<file path="config.mk">
export PLATFORM = ihp-sg13g2
export DESIGN_NAME = demux4_router
export DESIGN_NICKNAME = d
export VERILOG_FILES = /design/src/rtl/demux4_router.sv
export SDC_FILE = /design/constraint.sdc
export NUM_CORES = 1
export LEC_CHECK = 0
export BUFFER_PORTS_ARGS = -buffer_cell sg13g2_buf_2
export CAP_MARGIN = 20
export CELL_PAD_IN_SITES_DETAIL_PLACEMENT = 0
export CELL_PAD_IN_SITES_GLOBAL_PLACEMENT = 1
export CORE_ASPECT_RATIO = 0.7
export CORE_UTILIZATION = 42
export DETAILED_ROUTE_END_ITERATION = 6
export PLACE_DENSITY = 0.83
export SLEW_MARGIN = 30
export SYNTH_ARGS = -nofsm -noshare
export SYNTH_HDL_FRONTEND = slang
export SYNTH_SLANG_ARGS = --single-unit
</file>
<file path="constraint.sdc">
create_clock -name clk -period 1.3 [get_ports clk]
set_clock_uncertainty 0.05 [all_clocks]
set_input_delay 0.065 -clock clk [delete_from_list [all_inputs] [get_ports clk]]
set_output_delay 0.065 -clock clk [all_outputs]
set_load 0.005 [all_outputs]
</file>
<file path="src/rtl/demux4_router.sv">
//------------------------------------------------------------------------------
// Module   : demux4_router
// Brief    : Steers one data word to one of three buffered sink channels,
//            with a fourth select that drops the word and counts it.
// Revision : 1.0 - initial release
//------------------------------------------------------------------------------
`default_nettype none

module demux4_router #(
  parameter int bits  = 32,
  parameter int CNT_W = 8
) (
  input  logic             clk,
  input  logic             rst,
  input  logic [bits-1:0]  DataIn,
  input  logic [1:0]       Signal,
  input  logic             InValid,
  output logic             InReady,
  output logic [bits-1:0]  DataOut0,
  output logic [bits-1:0]  DataOut1,
  output logic [bits-1:0]  DataOut2,
  output logic             OutValid0,
  output logic             OutValid1,
  output logic             OutValid2,
  input  logic             OutReady0,
  input  logic             OutReady1,
  input  logic             OutReady2,
  output logic [CNT_W-1:0] DropCount
);

  localparam logic [1:0] c_SEL_DROP = 2'b11;

  logic [2:0]       w_outReady;
  logic [2:0]       w_outValid;
  logic [bits-1:0]  w_dataOut [3];
  logic             w_inReady;
  logic             w_accept;
  logic [CNT_W-1:0] r_dropCount;

  assign w_outReady = {OutReady2, OutReady1, OutReady0};

  // A full buffer can still take a word when its sink drains it in the same cycle.
  always_comb begin
    w_inReady = 1'b1;
    case (Signal)
      2'b00:   w_inReady = ~w_outValid[0] | w_outReady[0];
      2'b01:   w_inReady = ~w_outValid[1] | w_outReady[1];
      2'b10:   w_inReady = ~w_outValid[2] | w_outReady[2];
      default: w_inReady = 1'b1;
    endcase
  end

  assign w_accept = InValid & w_inReady;

  for (genvar gi = 0; gi < 3; gi++) begin : g_chan
    logic            r_valid;
    logic [bits-1:0] r_data;

    always_ff @(posedge clk) begin
      if (rst) begin
        r_valid <= 1'b0;
        r_data  <= '0;
      end else if (w_accept && (Signal == 2'(gi))) begin
        r_valid <= 1'b1;
        r_data  <= DataIn;
      end else if (w_outReady[gi]) begin
        r_valid <= 1'b0;
      end
    end

    assign w_outValid[gi] = r_valid;
    assign w_dataOut[gi]  = r_data;
  end

  always_ff @(posedge clk) begin
    if (rst) begin
      r_dropCount <= '0;
    end else if (w_accept && (Signal == c_SEL_DROP) && (r_dropCount != {CNT_W{1'b1}})) begin
      r_dropCount <= r_dropCount + CNT_W'(1);
    end
  end

  assign InReady   = w_inReady;
  assign OutValid0 = w_outValid[0];
  assign OutValid1 = w_outValid[1];
  assign OutValid2 = w_outValid[2];
  assign DataOut0  = w_dataOut[0];
  assign DataOut1  = w_dataOut[1];
  assign DataOut2  = w_dataOut[2];
  assign DropCount = r_dropCount;

endmodule

`default_nettype wire

</file>
== Yosys cells after proc, flatten, opt, wreduce, memory -nomap -nowiden ==
Index checks and enable logic that the tools add are counted.

* $add $sub $neg: 1
* Equality and inequality tests: 4
* Multiplexer cells: 7
* Bitwise operators: 7
* Reductions and logical operators: 9

{| class="wikitable"
|+ Operator list
! operator !! count
|-
| adder 8 x 1 -> 8 bit, second input constant || 1
|-
| inequality test 8 bit, second input constant || 1
|-
| two-way mux 1 bit || 6
|-
| nonzero test 2 bit || 3
|-
| logical AND 1 bit || 5
|-
| == test 2 bit, second input constant || 2
|-
| NOT 1 bit || 3
|-
| OR 1 bit || 3
|-
| case mux 1 bit (3 select lines) || 1
|-
| == test 2 x 1 -> 1 bit, second input constant || 1
|-
| zero test 2 bit || 1
|-
| AND 1 bit || 1
|}

* Bits in registers: 107
* Input bits: 40
* Output and inout bits: 108
* Word-level logic and storage cells: 35

== Depth between registers and ports, before layout ==
Gate-level depths: netlist of the first run.

* Depth after elaboration: 6
* Gate-level depth with buffers: 7
* Depth with buffers taken out: 4

== Worst setup path before layout of the first run ==
Ideal clock, no wire load.

* Path type: reg-to-reg
* Start: register r_dropCount[1], in the netlist DropCount[1]
* End: register r_dropCount[6], in the netlist DropCount[6]
* Library setup time: 0.121 ns
* Arrival time: 0.776 ns
* Data required time: 1.129 ns
* Slack: 0.352 ns
* Stages on the path, launching flop included: 5
* Buffers on the path: 0
* Period minus slack after synthesis: 0.948 ns
* Cell sequence: dfrbpq_1 -> nand4_1 -> nor3_2 -> and4_1 -> nor3_1

* Cells in the longest elaborated chain, start to end: 2
* Elaborated cells between the ends (all ways): 3
* Classes of those cells: add/sub (1); eq/ne (1); reduce/logical (1)

{| class="wikitable"
|+ Ends and longest elaborated chain
! what !! RTL line !! RTL
|-
| start: declaration || 38 || <nowiki>logic [CNT_W-1:0] r_dropCount;</nowiki>
|-
| start signal: assignment || 79 || <nowiki>r_dropCount <= r_dropCount + CNT_W'(1);</nowiki>
|-
| branches (longest 2 deep; another with adder 8 x 1 -> 8 bit) || n/a ||
|}

Several ways; the timed one is not identified.
A chain may end at the register's enable or synchronous reset.

== Worst setup path in the final report of the first run ==
* Start: input OutReady2
* End: register g_chan[2].r_data[18], in the netlist DataOut2[18]

* Cells in the longest elaborated chain, start to end: 4

{| class="wikitable"
|+ Ends and longest elaborated chain
! what !! RTL line !! RTL
|-
| start: declaration || 27 || <nowiki>input logic OutReady2,</nowiki>
|-
| OR 1 bit || 48 || <nowiki>2'b10: w_inReady = ~w_outValid[2] | w_outReady[2];</nowiki>
|-
| case mux 1 bit (3 select lines) || 45 || <nowiki>case (Signal)</nowiki>
|-
| AND 1 bit || 53 || <nowiki>assign w_accept = InValid & w_inReady;</nowiki>
|-
| logical AND 1 bit || 63 || <nowiki>end else if (w_accept && (Signal == 2'(gi))) begin</nowiki>
|-
| end signal: assignment || 65 || <nowiki>r_data <= DataIn;</nowiki>
|-
| end: declaration || 57 || <nowiki>logic [bits-1:0] r_data;</nowiki>
|}

Every way passes these cells.

==> impl_metrics.json, run 1 <==
{
  "status": "finished with violations",
  "violations": "max-fanout violations",
  "postCtsSetupBuffers": 0,
  "chipHeight_um": 155.4,
  "drv_fanout": 1,
  "p_int_uw": 6640,
  "totalNegativeSetupSlack_ns": 0,
  "syn_to_final_growth_pct": 39.23,
  "clock_latency_ns": 0.30,
  "cts_resized": 0,
  "wire_per_inst_um": 24.29,
  "dp_slack_ns": 0.1772,
  "synth_top_area_cell": "dfrbpq_1",
  "dp_cells": 758,
  "worstPathCellList": "dlygate4sd3_1 -> buf_2 -> nand2b_1 -> nand3_1 -> buf_1 -> buf_1 -> nand2_1 -> a21oi_1",
  "max_stage_delay_ns": 0.36,
  "r2r-start": "OutValid2",
  "ctsHoldBuffers": 36,
  "drt_first_pass_iters": 4,
  "slew_headroom_pct": 91.21,
  "drt-total-wl_um": 19820,
  "netlist_area_um2": 8700,
  "fin_util_pct": 60.32,
  "tapcell.inserted": 0,
  "fmax_ghz": 0.8566,
  "grt_antenna_before_repair": 0,
  "r2r_cells": 6,
  "design.die.area_um2": 32170,
  "path_class": "in2reg",
  "cp-start-kind": "input port",
  "io-pin-count": 148,
  "grt_max_degree": 17,
  "leakage_uw": 0.5682,
  "power_density_nw_per_um2": 650.8,
  "tritoncts": "done",
  "htree_levels": 4,
  "grt_usage_pct": 8.364,
  "synth.most_common_cell": "nand2_1",
  "cap_violations": 0,
  "synthFlopType": "dfrbpq_1",
  "hold_path_class": "in2reg",
  "worst_slack_ns": 0.1326,
  "syn-mean-instance-area_um2": 17.86,
  "hpwl_um": 15690,
  "gr-total-overflow": 0,
  "synth_cell_type_count": 24,
  "ant_nets": 0,
  "fin_crit_sh_pct": 89.80,
  "synth_area_leaders": "dfrbpq_1 (60%), nand2_1 (15%), a21oi_1 (8.4%)",
  "numPortBuffers": 147,
  "hold_viol_final": 0,
  "drive_above_1_share_pct": 27.57,
  "core_area_um2": 20080,
  "cpMostUsedCell": "buf_1",
  "numCtsBuffers": 17,
  "synth_top_area_share_pct": 60.25,
  "min_period_ns": 1.167,
  "seq_power_share_pct": 58.6,
  "worst-r2r-setup-slack_ns": 0.17,
  "grt_pass1_wl_um": 30360,
  "p_sw_uw": 1242,
  "clock-sinks": 107,
  "clockBufferDepth": 2,
  "setup_viol": 0,
  "cp_max_fo": 8,
  "cts_root_buffer": "buf_8",
  "vias": 4134,
  "dpl_cell_area_um2": 10750,
  "n_antenna_cell": 0,
  "post_drt_via_cell_ratio": 5.066,
  "fp-row-count": 31,
  "min_from": "InValid",
  "slew_viol_final": 0,
  "rsz0062_at_grt": "no",
  "ys_ff_latch": 107,
  "yosysWarnings": 1,
  "whs_endpoint": "DropCount[0]",
  "place_congestion": 0.5518,
  "critPathSlowestCell": "dlygate4sd3_1",
  "initial_core_util_pct": 43.33,
  "grt_pass1_vias": 4440,
  "syn_inst": 487,
  "critPathArrivalTime_ns": 1.29,
  "synth_seq_area_share_pct": 60.25,
  "netlist_top_cells_count": "nand2_1 (175), dfrbpq_1 (107), a21oi_1 (81)",
  "detail_route.iter0.violations": 200,
  "endpoint_kind": "flip-flop",
  "ir_worst_vdd_v": 0.009132,
  "nNetsFinal": 853,
  "design_area_um2": 12110,
  "reg2reg_to": "DataOut2[18]",
  "worstHoldPathCells": 4,
  "p_clk_share_pct": 35.7,
  "power_frac_comb_pct": 5.8,
  "crit_required_ns": 1.42,
  "route.detailed.drc": 0,
  "die_x_um": 207.0,
  "final_cells": 816,
  "worstMarginPinSlew_ns": 0.2205,
  "sw_frac_of_total_pct": 15.76,
  "path_clk_slew_ns": 0.03
}
cell families after synthesis:
family | count (synthesis) | share of synthesized area (%)
compound gates | 107 | 12.45
simple gates | 232 | 21.44
flops | 107 | 60.25
other cells | 1 | 0.08342
buf+inv | 40 | 5.777
sequential cells by signal, summed over array words and instances (netlist names):
signal / cells
DataOut2: 32
OutValid1: 1
DropCount: 8
DataOut0: 32
OutValid0: 1
OutValid2: 1
DataOut1: 32
metrics by stage:
stage	hold slack, ns	total power, uW
2_1_floorplan	0.1142	4853
3_3_place_gp	0.2017	5035
3_5_place_dp	0.2050	5044
4_1_cts	0.04652	7927
5_1_grt	0.05245	8097
6_report	0.06506	7883
worst max path at each step:
stage	from	endpoint
2_1_floorplan	DropCount[1]	DropCount[6]
3_3_place_gp	OutValid1	DataOut1[15]
3_5_place_dp	OutValid2	DataOut2[18]
4_1_cts	OutReady2	DataOut2[18]
5_1_grt	OutReady2	DataOut2[8]
6_report	OutReady2	DataOut2[18]
final cells by class:
type,instances,area (um^2)
multi-input cells,339,2948
clock inverters,5,27.22
fillers,1078,7967
tie cells,107,776.6
flip-flops and latches,107,5242
repair buffers,237,2348
inverters,4,21.77
clock buffers,17,749.3
cells in the final DEF, fill, tap and decap left out, types with 9 or more instances in the layout:
master and count:
nand2_2 20, buf_2 162, buf_16 16, inv_1 9
nand2_1 175, tiehi 107, a21oi_2 20, dfrbpq_1 107
a21oi_1 81, dlygate4sd3_1 36, buf_1 38
per-layer routing:
| layer | up-vias | global-route usage, % | routed length (um) |
|---|---|---|---|
| Metal2 | 1839 | 19.20 | 10040 |
| Metal5 | - | 0 | 23 |
| Metal1 | 2218 | - | - |
| Metal4 | 4 | 0 | 241 |
| Metal3 | 73 | 14.65 | 9513 |
power groups by stage:
| stage | registers, uW | logic [uW] | clock network (uW) |
|---|---|---|---|
| 2_1_floorplan | 4650 | 204 | 0 |
| 3_3_place_gp | 4650 | 380 | 0 |
| 3_5_place_dp | 4660 | 387 | 0 |
| 4_1_cts | 4620 | 454 | 2860 |
| 5_1_grt | 4620 | 509 | 2970 |
| 6_report | 4620 | 457 | 2810 |
worst max-delay path, delay by kind of cell:
kind,cells,cell delay [ns]
compound gates,1,0.09
buf+inv,4,0.80
simple gates,3,0.32
Note: power is estimated with default switching activity, not from simulation.
==> run 2: changes to the inputs <==
--- a/config.mk
+++ b/config.mk
@@ -5,12 +5,13 @@
 export SDC_FILE = /design/constraint.sdc
 export NUM_CORES = 1
 export LEC_CHECK = 0
+export ABC_AREA = 1
 export BUFFER_PORTS_ARGS = -buffer_cell sg13g2_buf_2
 export CAP_MARGIN = 20
 export CELL_PAD_IN_SITES_DETAIL_PLACEMENT = 0
 export CELL_PAD_IN_SITES_GLOBAL_PLACEMENT = 1
 export CORE_ASPECT_RATIO = 0.7
-export CORE_UTILIZATION = 42
+export CORE_UTILIZATION = 41
 export DETAILED_ROUTE_END_ITERATION = 6
 export PLACE_DENSITY = 0.83
 export SLEW_MARGIN = 30
==> run 2 against run 1 <==
Against the previous run: the flow still finishes with violations (max-fanout violations); final area rose by 5.4%; sequential power grew 1%; clock power about the same; final cell count rose by 11%; clock-buffer cell count unchanged; register-to-register slack got worse by 0.08 ns; via count grew 8.1%; synthesized cell count up 16%; wire length rose by 8.1%; critical endpoint is now DataOut0[31].
==> impl_metrics.json, run 2 <==
{
  "design_area_um2": 12770,
  "drt_first_pass_iters": 4,
  "crit_required_ns": 1.40,
  "ff_latch_area_um2": 5242,
  "worstMarginPinSlew_ns": 0.2097,
  "cpMostUsedCell": "nand2_1",
  "layout_commonest_cell": "buf_2",
  "tritoncts": "done",
  "r2r-start": "OutValid2",
  "cts_root_buffer": "buf_8",
  "grt_max_degree": 17,
  "layout_common_cells": "buf_2 (159), nor2_1 (138), dfrbpq_1 (107), tiehi (107), nor3_1 (68)",
  "hold_path_class": "in2reg",
  "chipHeight_um": 158.1,
  "critPathSlowestCell": "dlygate4sd3_1",
  "clock-sinks": 107,
  "drt-total-wl_um": 21430,
  "vias": 4469,
  "power_frac_comb_pct": 7.6,
  "netlist_area_um2": 8881,
  "power_density_nw_per_um2": 635.2,
  "drv_fanout": 1,
  "status": "finished with violations",
  "die_x_um": 210.9,
  "seq_power_share_pct": 57.7,
  "detail_route.iter0.violations": 184,
  "synth_top_area_share_pct": 59.02,
  "path_class": "in2reg",
  "worstPathCellList": "dlygate4sd3_1 -> buf_2 -> inv_1 -> nand2_1 -> nand2_1 -> nand2_1 -> nor2_2 -> nor2_2 -> nand2_2 -> inv_1 -> buf_8 -> buf_2 -> nor2_1 -> nor3_1",
  "syn_to_final_growth_pct": 43.78,
  "multi_input_area_um2": 3114,
  "clockBufferDepth": 2,
  "tapcell.inserted": 0,
  "route.detailed.drc": 0,
  "max_stage_delay_ns": 0.36,
  "grt_antenna_before_repair": 0,
  "path_buf_inv": 6,
  "rsz0062_at_grt": "yes",
  "fmax_ghz": 0.8107,
  "yosysWarnings": 1,
  "synth_cell_type_count": 19,
  "crit_start": "OutReady1",
  "hold_viol_final": 0,
  "dpl_cell_area_um2": 11320,
  "power_uw": 8111,
  "min_from": "InValid",
  "cap_violations": 0,
  "core_area_um2": 21190,
  "wire_per_inst_um": 23.63,
  "cp_max_fo": 7,
  "fp-row-count": 32,
  "grt_pass1_vias": 4877,
  "slew_viol_final": 0,
  "grt_pass1_wl_um": 33090,
  "synth_seq_area_share_pct": 59.02,
  "syn-mean-instance-area_um2": 15.69,
  "ys_ff_latch": 107,
  "synth_top_area_cell": "dfrbpq_1",
  "hpwl_um": 16740,
  "fin_util_pct": 60.26,
  "fin_crit_sh_pct": 94.88,
  "hold_ws_ns": 0.06171,
  "gr-total-overflow": 0,
  "min_period_ns": 1.233,
  "netlist_top_cells_count": "nor2_1 (140), dfrbpq_1 (107), nor3_1 (69)",
  "cp-start-kind": "input port",
  "drive_above_1_share_pct": 22.27,
  "clock_latency_ns": 0.30,
  "fillers": 1152,
  "slew_headroom_pct": 91.64,
  "path_clk_slew_ns": 0.03,
  "p_clk_share_pct": 34.6,
  "io-pin-count": 148,
  "synth.most_common_cell": "nor2_1",
  "design.die.area_um2": 33350,
  "critPathArrivalTime_ns": 1.34,
  "initial_core_util_pct": 41.91,
  "nNetsFinal": 944,
  "cp_top_family": "buffers and inverters",
  "worst_slack_ns": 0.06655,
  "post_drt_via_cell_ratio": 4.927,
  "syn_inst": 566,
  "synth_area_leaders": "dfrbpq_1 (59%), nor2_1 (11%), nor3_1 (7.0%)",
  "p_sw_uw": 1318,
  "violations": "max-fanout violations",
  "place_congestion": 0.5387,
  "dp_slack_ns": 0.03149,
  "htree_levels": 4,
  "ir_worst_vdd_v": 0.008928,
  "setup_viol": 0,
  "leakage_uw": 0.6086,
  "synthFlopType": "dfrbpq_1",
  "numPortBuffers": 147,
  "endpoint_kind": "flip-flop",
  "sw_frac_of_total_pct": 16.25,
  "numCtsBuffers": 17,
  "n_antenna_cell": 0,
  "p_int_uw": 6793,
  "grt_usage_pct": 8.783,
  "ant_nets": 0
}
run 2: changes by cell type in the layout (fill, tap and decap cells not counted), sizes merged, moves of 11 or more:
cell / before / now
nor3: 7 / 70
a21oi: 101 / 8
nor2: 8 / 141
nor2b: 5 / 33
nand2b: 2 / 32
nand2: 195 / 47
nand3: 6 / 37
inv: 9 / 55
buf: 218 / 229
run 2: worst paths after layout:
path,endpoint,slack (ns),cells past startpoint
max,DataOut0[31],0.07,14
min,DropCount[7],0.06,5
max reg2reg,DataOut0[31],0.09,11
min reg2reg,DataOut1[12],0.25,2
run 2: kinds of logic (layout without fill, tap and decap cells):
| logic type | count (synthesis) | count (layout) | synth area share (%) |
|---|---|---|---|
| other cells | 1 | 107 | 0.08172 |
| compound gates | 10 | 10 | 1.021 |
| xor+xnor | 4 | 4 | 0.6537 |
| simple gates | 360 | 360 | 33.14 |
| buf+inv | 84 | 319 | 6.088 |
| flops | 107 | 107 | 59.02 |
run 2: layout make-up:
class	count	area share [%]
Clock buffer	17	5.868
Sequential cell	107	41.05
Tie cell	107	6.081
Inverter	50	2.146
Multi-Input combinational cell	374	24.38
Clock inverter	5	0.2131
Timing Repair Buffer	247	20.26
run 2: what timing repair did:
action | in CTS | in global routing
hold buffers | 35 | 0
setup buffers | 0 | 4
hold endpoints to repair | 80 | 0
resized for setup | 0 | 14
endpoints found under the setup margin | 0 | 75
run 2: metal layers:
metal   up-vias  GRT usage (%)  wire length [um]
Metal1     2425              -                 -
Metal2     2006          21.97             11560
Metal3       38          14.02              9585
Metal4        0         0.2086               288
Metal5        -              0                 0
run 2: power groups by stage:
stage | clock network [uW] | logic, uW | registers [uW]
after floorplan | 0 | 262 | 4710
after global placement | 0 | 531 | 4720
after detailed placement | 0 | 538 | 4720
after CTS | 2850 | 606 | 4680
after global routing | 2970 | 693 | 4690
final | 2810 | 619 | 4680
run 2: worst reg2reg max path, delay by kind of cell (launching register included):
| family | cells | stage delay, ns |
|---|---|---|
| flip-flops | 1 | 0.18 |
| buffers and inverters | 4 | 0.35 |
| AND/OR/NAND/NOR | 7 | 0.49 |
run 2: metrics by stage:
step	cells	setup TNS [ns]
5_1_grt	907	-0.02611
3_3_place_gp	846	0
6_report	907	0
4_1_cts	903	0
3_5_place_dp	846	0
2_1_floorplan	672	0
==> run 3: changes to the inputs <==
--- a/config.mk
+++ b/config.mk
@@ -8,12 +8,12 @@
 export ABC_AREA = 1
 export BUFFER_PORTS_ARGS = -buffer_cell sg13g2_buf_2
 export CAP_MARGIN = 20
-export CELL_PAD_IN_SITES_DETAIL_PLACEMENT = 0
-export CELL_PAD_IN_SITES_GLOBAL_PLACEMENT = 1
+export CELL_PAD_IN_SITES_DETAIL_PLACEMENT = 1
+export CELL_PAD_IN_SITES_GLOBAL_PLACEMENT = 2
 export CORE_ASPECT_RATIO = 0.7
-export CORE_UTILIZATION = 41
+export CORE_UTILIZATION = 33
 export DETAILED_ROUTE_END_ITERATION = 6
-export PLACE_DENSITY = 0.83
+export PLACE_DENSITY = 0.82
 export SLEW_MARGIN = 30
 export SYNTH_ARGS = -nofsm -noshare
 export SYNTH_HDL_FRONTEND = slang
==> run 3 against run 2 <==
Against the previous run: the run still ends with max-fanout violations unresolved; flip-flop and latch count is the same; critical path depth fell by 1; non-clock buffer count rose by 2; via count is 0.40% higher; critical endpoint is now DataOut2[8].
==> impl_metrics.json, run 3 (same netlist as run 2, synthesis figures left out) <==
{
  "cap_violations": 0,
  "worstMarginPinSlew_ns": 0.2152,
  "numPortBuffers": 147,
  "place_congestion": 0.5375,
  "power_frac_comb_pct": 7.9,
  "slew_viol_final": 0,
  "drv_fanout": 1,
  "ff_latch_area_um2": 5242,
  "grt_antenna_before_repair": 0,
  "numCtsBuffers": 17,
  "clock_latency_ns": 0.30,
  "fmax_ghz": 0.7854,
  "rsz0062_at_grt": "yes",
  "fp-row-count": 35,
  "slew_headroom_pct": 91.42,
  "seq_power_share_pct": 57.3,
  "sw_frac_of_total_pct": 16.79,
  "layout_commonest_cell": "buf_2",
  "layout_common_cells": "buf_2 (163), nor2_1 (138), dfrbpq_1 (107), tiehi (107), nor3_1 (58)",
  "leakage_uw": 0.8017,
  "critPathArrivalTime_ns": 1.39,
  "tapcell.inserted": 0,
  "hold_path_class": "in2reg",
  "clock-sinks": 107,
  "cp-start-kind": "input port",
  "p_clk_share_pct": 34.8,
  "path_class": "in2reg",
  "nNetsFinal": 946,
  "grt_pass1_vias": 5020,
  "grt_pass1_wl_um": 36040,
  "min_period_ns": 1.273,
  "p_sw_uw": 1374,
  "power_density_nw_per_um2": 632.1,
  "n_antenna_cell": 0,
  "design.die.area_um2": 39800,
  "hpwl_um": 18870,
  "drt_first_pass_iters": 4,
  "worst_slack_ns": 0.02672,
  "htree_levels": 4,
  "die_x_um": 231.1,
  "initial_core_util_pct": 34.36,
  "dp_slack_ns": -0.08173,
  "hold_viol_final": 0,
  "drive_above_1_share_pct": 24.20,
  "syn_to_final_growth_pct": 45.68,
  "crit_required_ns": 1.42,
  "drt-total-wl_um": 23930,
  "grt_max_degree": 17,
  "gr-total-overflow": 0,
  "vias": 4487,
  "status": "finished with violations",
  "wire_per_inst_um": 26.33,
  "route.detailed.drc": 0,
  "core_area_um2": 25850,
  "fin_crit_sh_pct": 97.94,
  "tritoncts": "done",
  "multi_input_area_um2": 3190,
  "dpl_cell_area_um2": 11320,
  "clockBufferDepth": 2,
  "fillers": 1795,
  "endpoint_kind": "flip-flop",
  "chipHeight_um": 172.3,
  "p_int_uw": 6804,
  "ant_nets": 0,
  "cts_root_buffer": "buf_8",
  "grt_usage_pct": 8.011,
  "path_clk_slew_ns": 0.03,
  "setup_viol": 0,
  "detail_route.iter0.violations": 123,
  "design_area_um2": 12940,
  "io-pin-count": 148,
  "ir_worst_vdd_v": 0.01739,
  "worst-r2r-setup-slack_ns": 0.08,
  "post_drt_via_cell_ratio": 4.936,
  "violations": "max-fanout violations",
  "cp_max_fo": 6
}
## run 3: changes by cell type in the layout (fill, tap and decap cells not counted)
cell,previous run,this run
nor2b_2,0,1
nor3_1,68,58
buf_1,37,33
inv_2,1,2
buf_4,8,4
nor3_2,2,12
buf_2,159,163
nor2b_1,33,32
buf_8,9,15
inv_1,54,53
## run 3: layout make-up
class | count | area share, %
sequential | 107 | 40.51
clock buffer | 17 | 5.792
inverter | 50 | 2.132
tie | 107 | 6.002
timing repair buffer | 249 | 20.70
clock inverter | 5 | 0.2103
multi-input combinational | 374 | 24.65
## run 3: path summary, 6_finish.rpt
path,from,end,cells after the start
setup / recovery,OutReady1,DataOut2[8],13
hold / removal,InValid,DropCount[7],5
hold reg to reg,DropCount[2],DropCount[2],2
setup reg to reg,OutValid2,DataOut2[8],10
## run 3: per-layer routing
metal	GRT usage, %	routed length [um]
Metal2	19.70	13000
Metal3	13.16	10830
Metal4	0	104
Metal5	0	0
## run 3: what timing repair did
action | 4_1_cts | 5_1_grt
endpoints found under the setup margin | 18 | 94
hold endpoints to repair | 77 | 0
gates resized for setup | 5 | 30
hold buffers | 35 | 0
setup buffers | 0 | 7
cloned | 0 | 0
pin swaps | 0 | 5
## run 3: worst max-delay path, stage by stage
cell           delay, ns
dlygate4sd3_1       0.36
buf_2               0.09
inv_1               0.03
nand2_1             0.04
nand2_1             0.06
nand2_1             0.06
nor2_2              0.07
nor3_2              0.15
nand2_2             0.09
buf_4               0.10
buf_1               0.12
nand2b_1            0.06
nor2b_1             0.10
## run 3: power by group through the flow
| stage | Clock [uW] | Sequential (uW) | Combinational, uW |
|---|---|---|---|
| final | 2850 | 4680 | 649 |
| after global routing | 3020 | 4690 | 724 |
| after CTS | 2910 | 4680 | 627 |
| after detailed placement | 0 | 4730 | 556 |
| after global placement | 0 | 4720 | 545 |
| after floorplan | 0 | 4710 | 262 |
## run 3: stage by stage
step	power (uW)	TNS (ns)	utilization (%)	std cells	hold slack, ns
floorplan	4974	0	-	672	0.1379
global placement	5266	0	43.78	845	0.2252
detailed placement	5281	-0.9428	43.78	845	0.2280
CTS	8220	0	49.07	902	0.05303
global route	8439	-0.7260	50.06	909	0.06205
finish	8179	0	50.06	909	0.06643
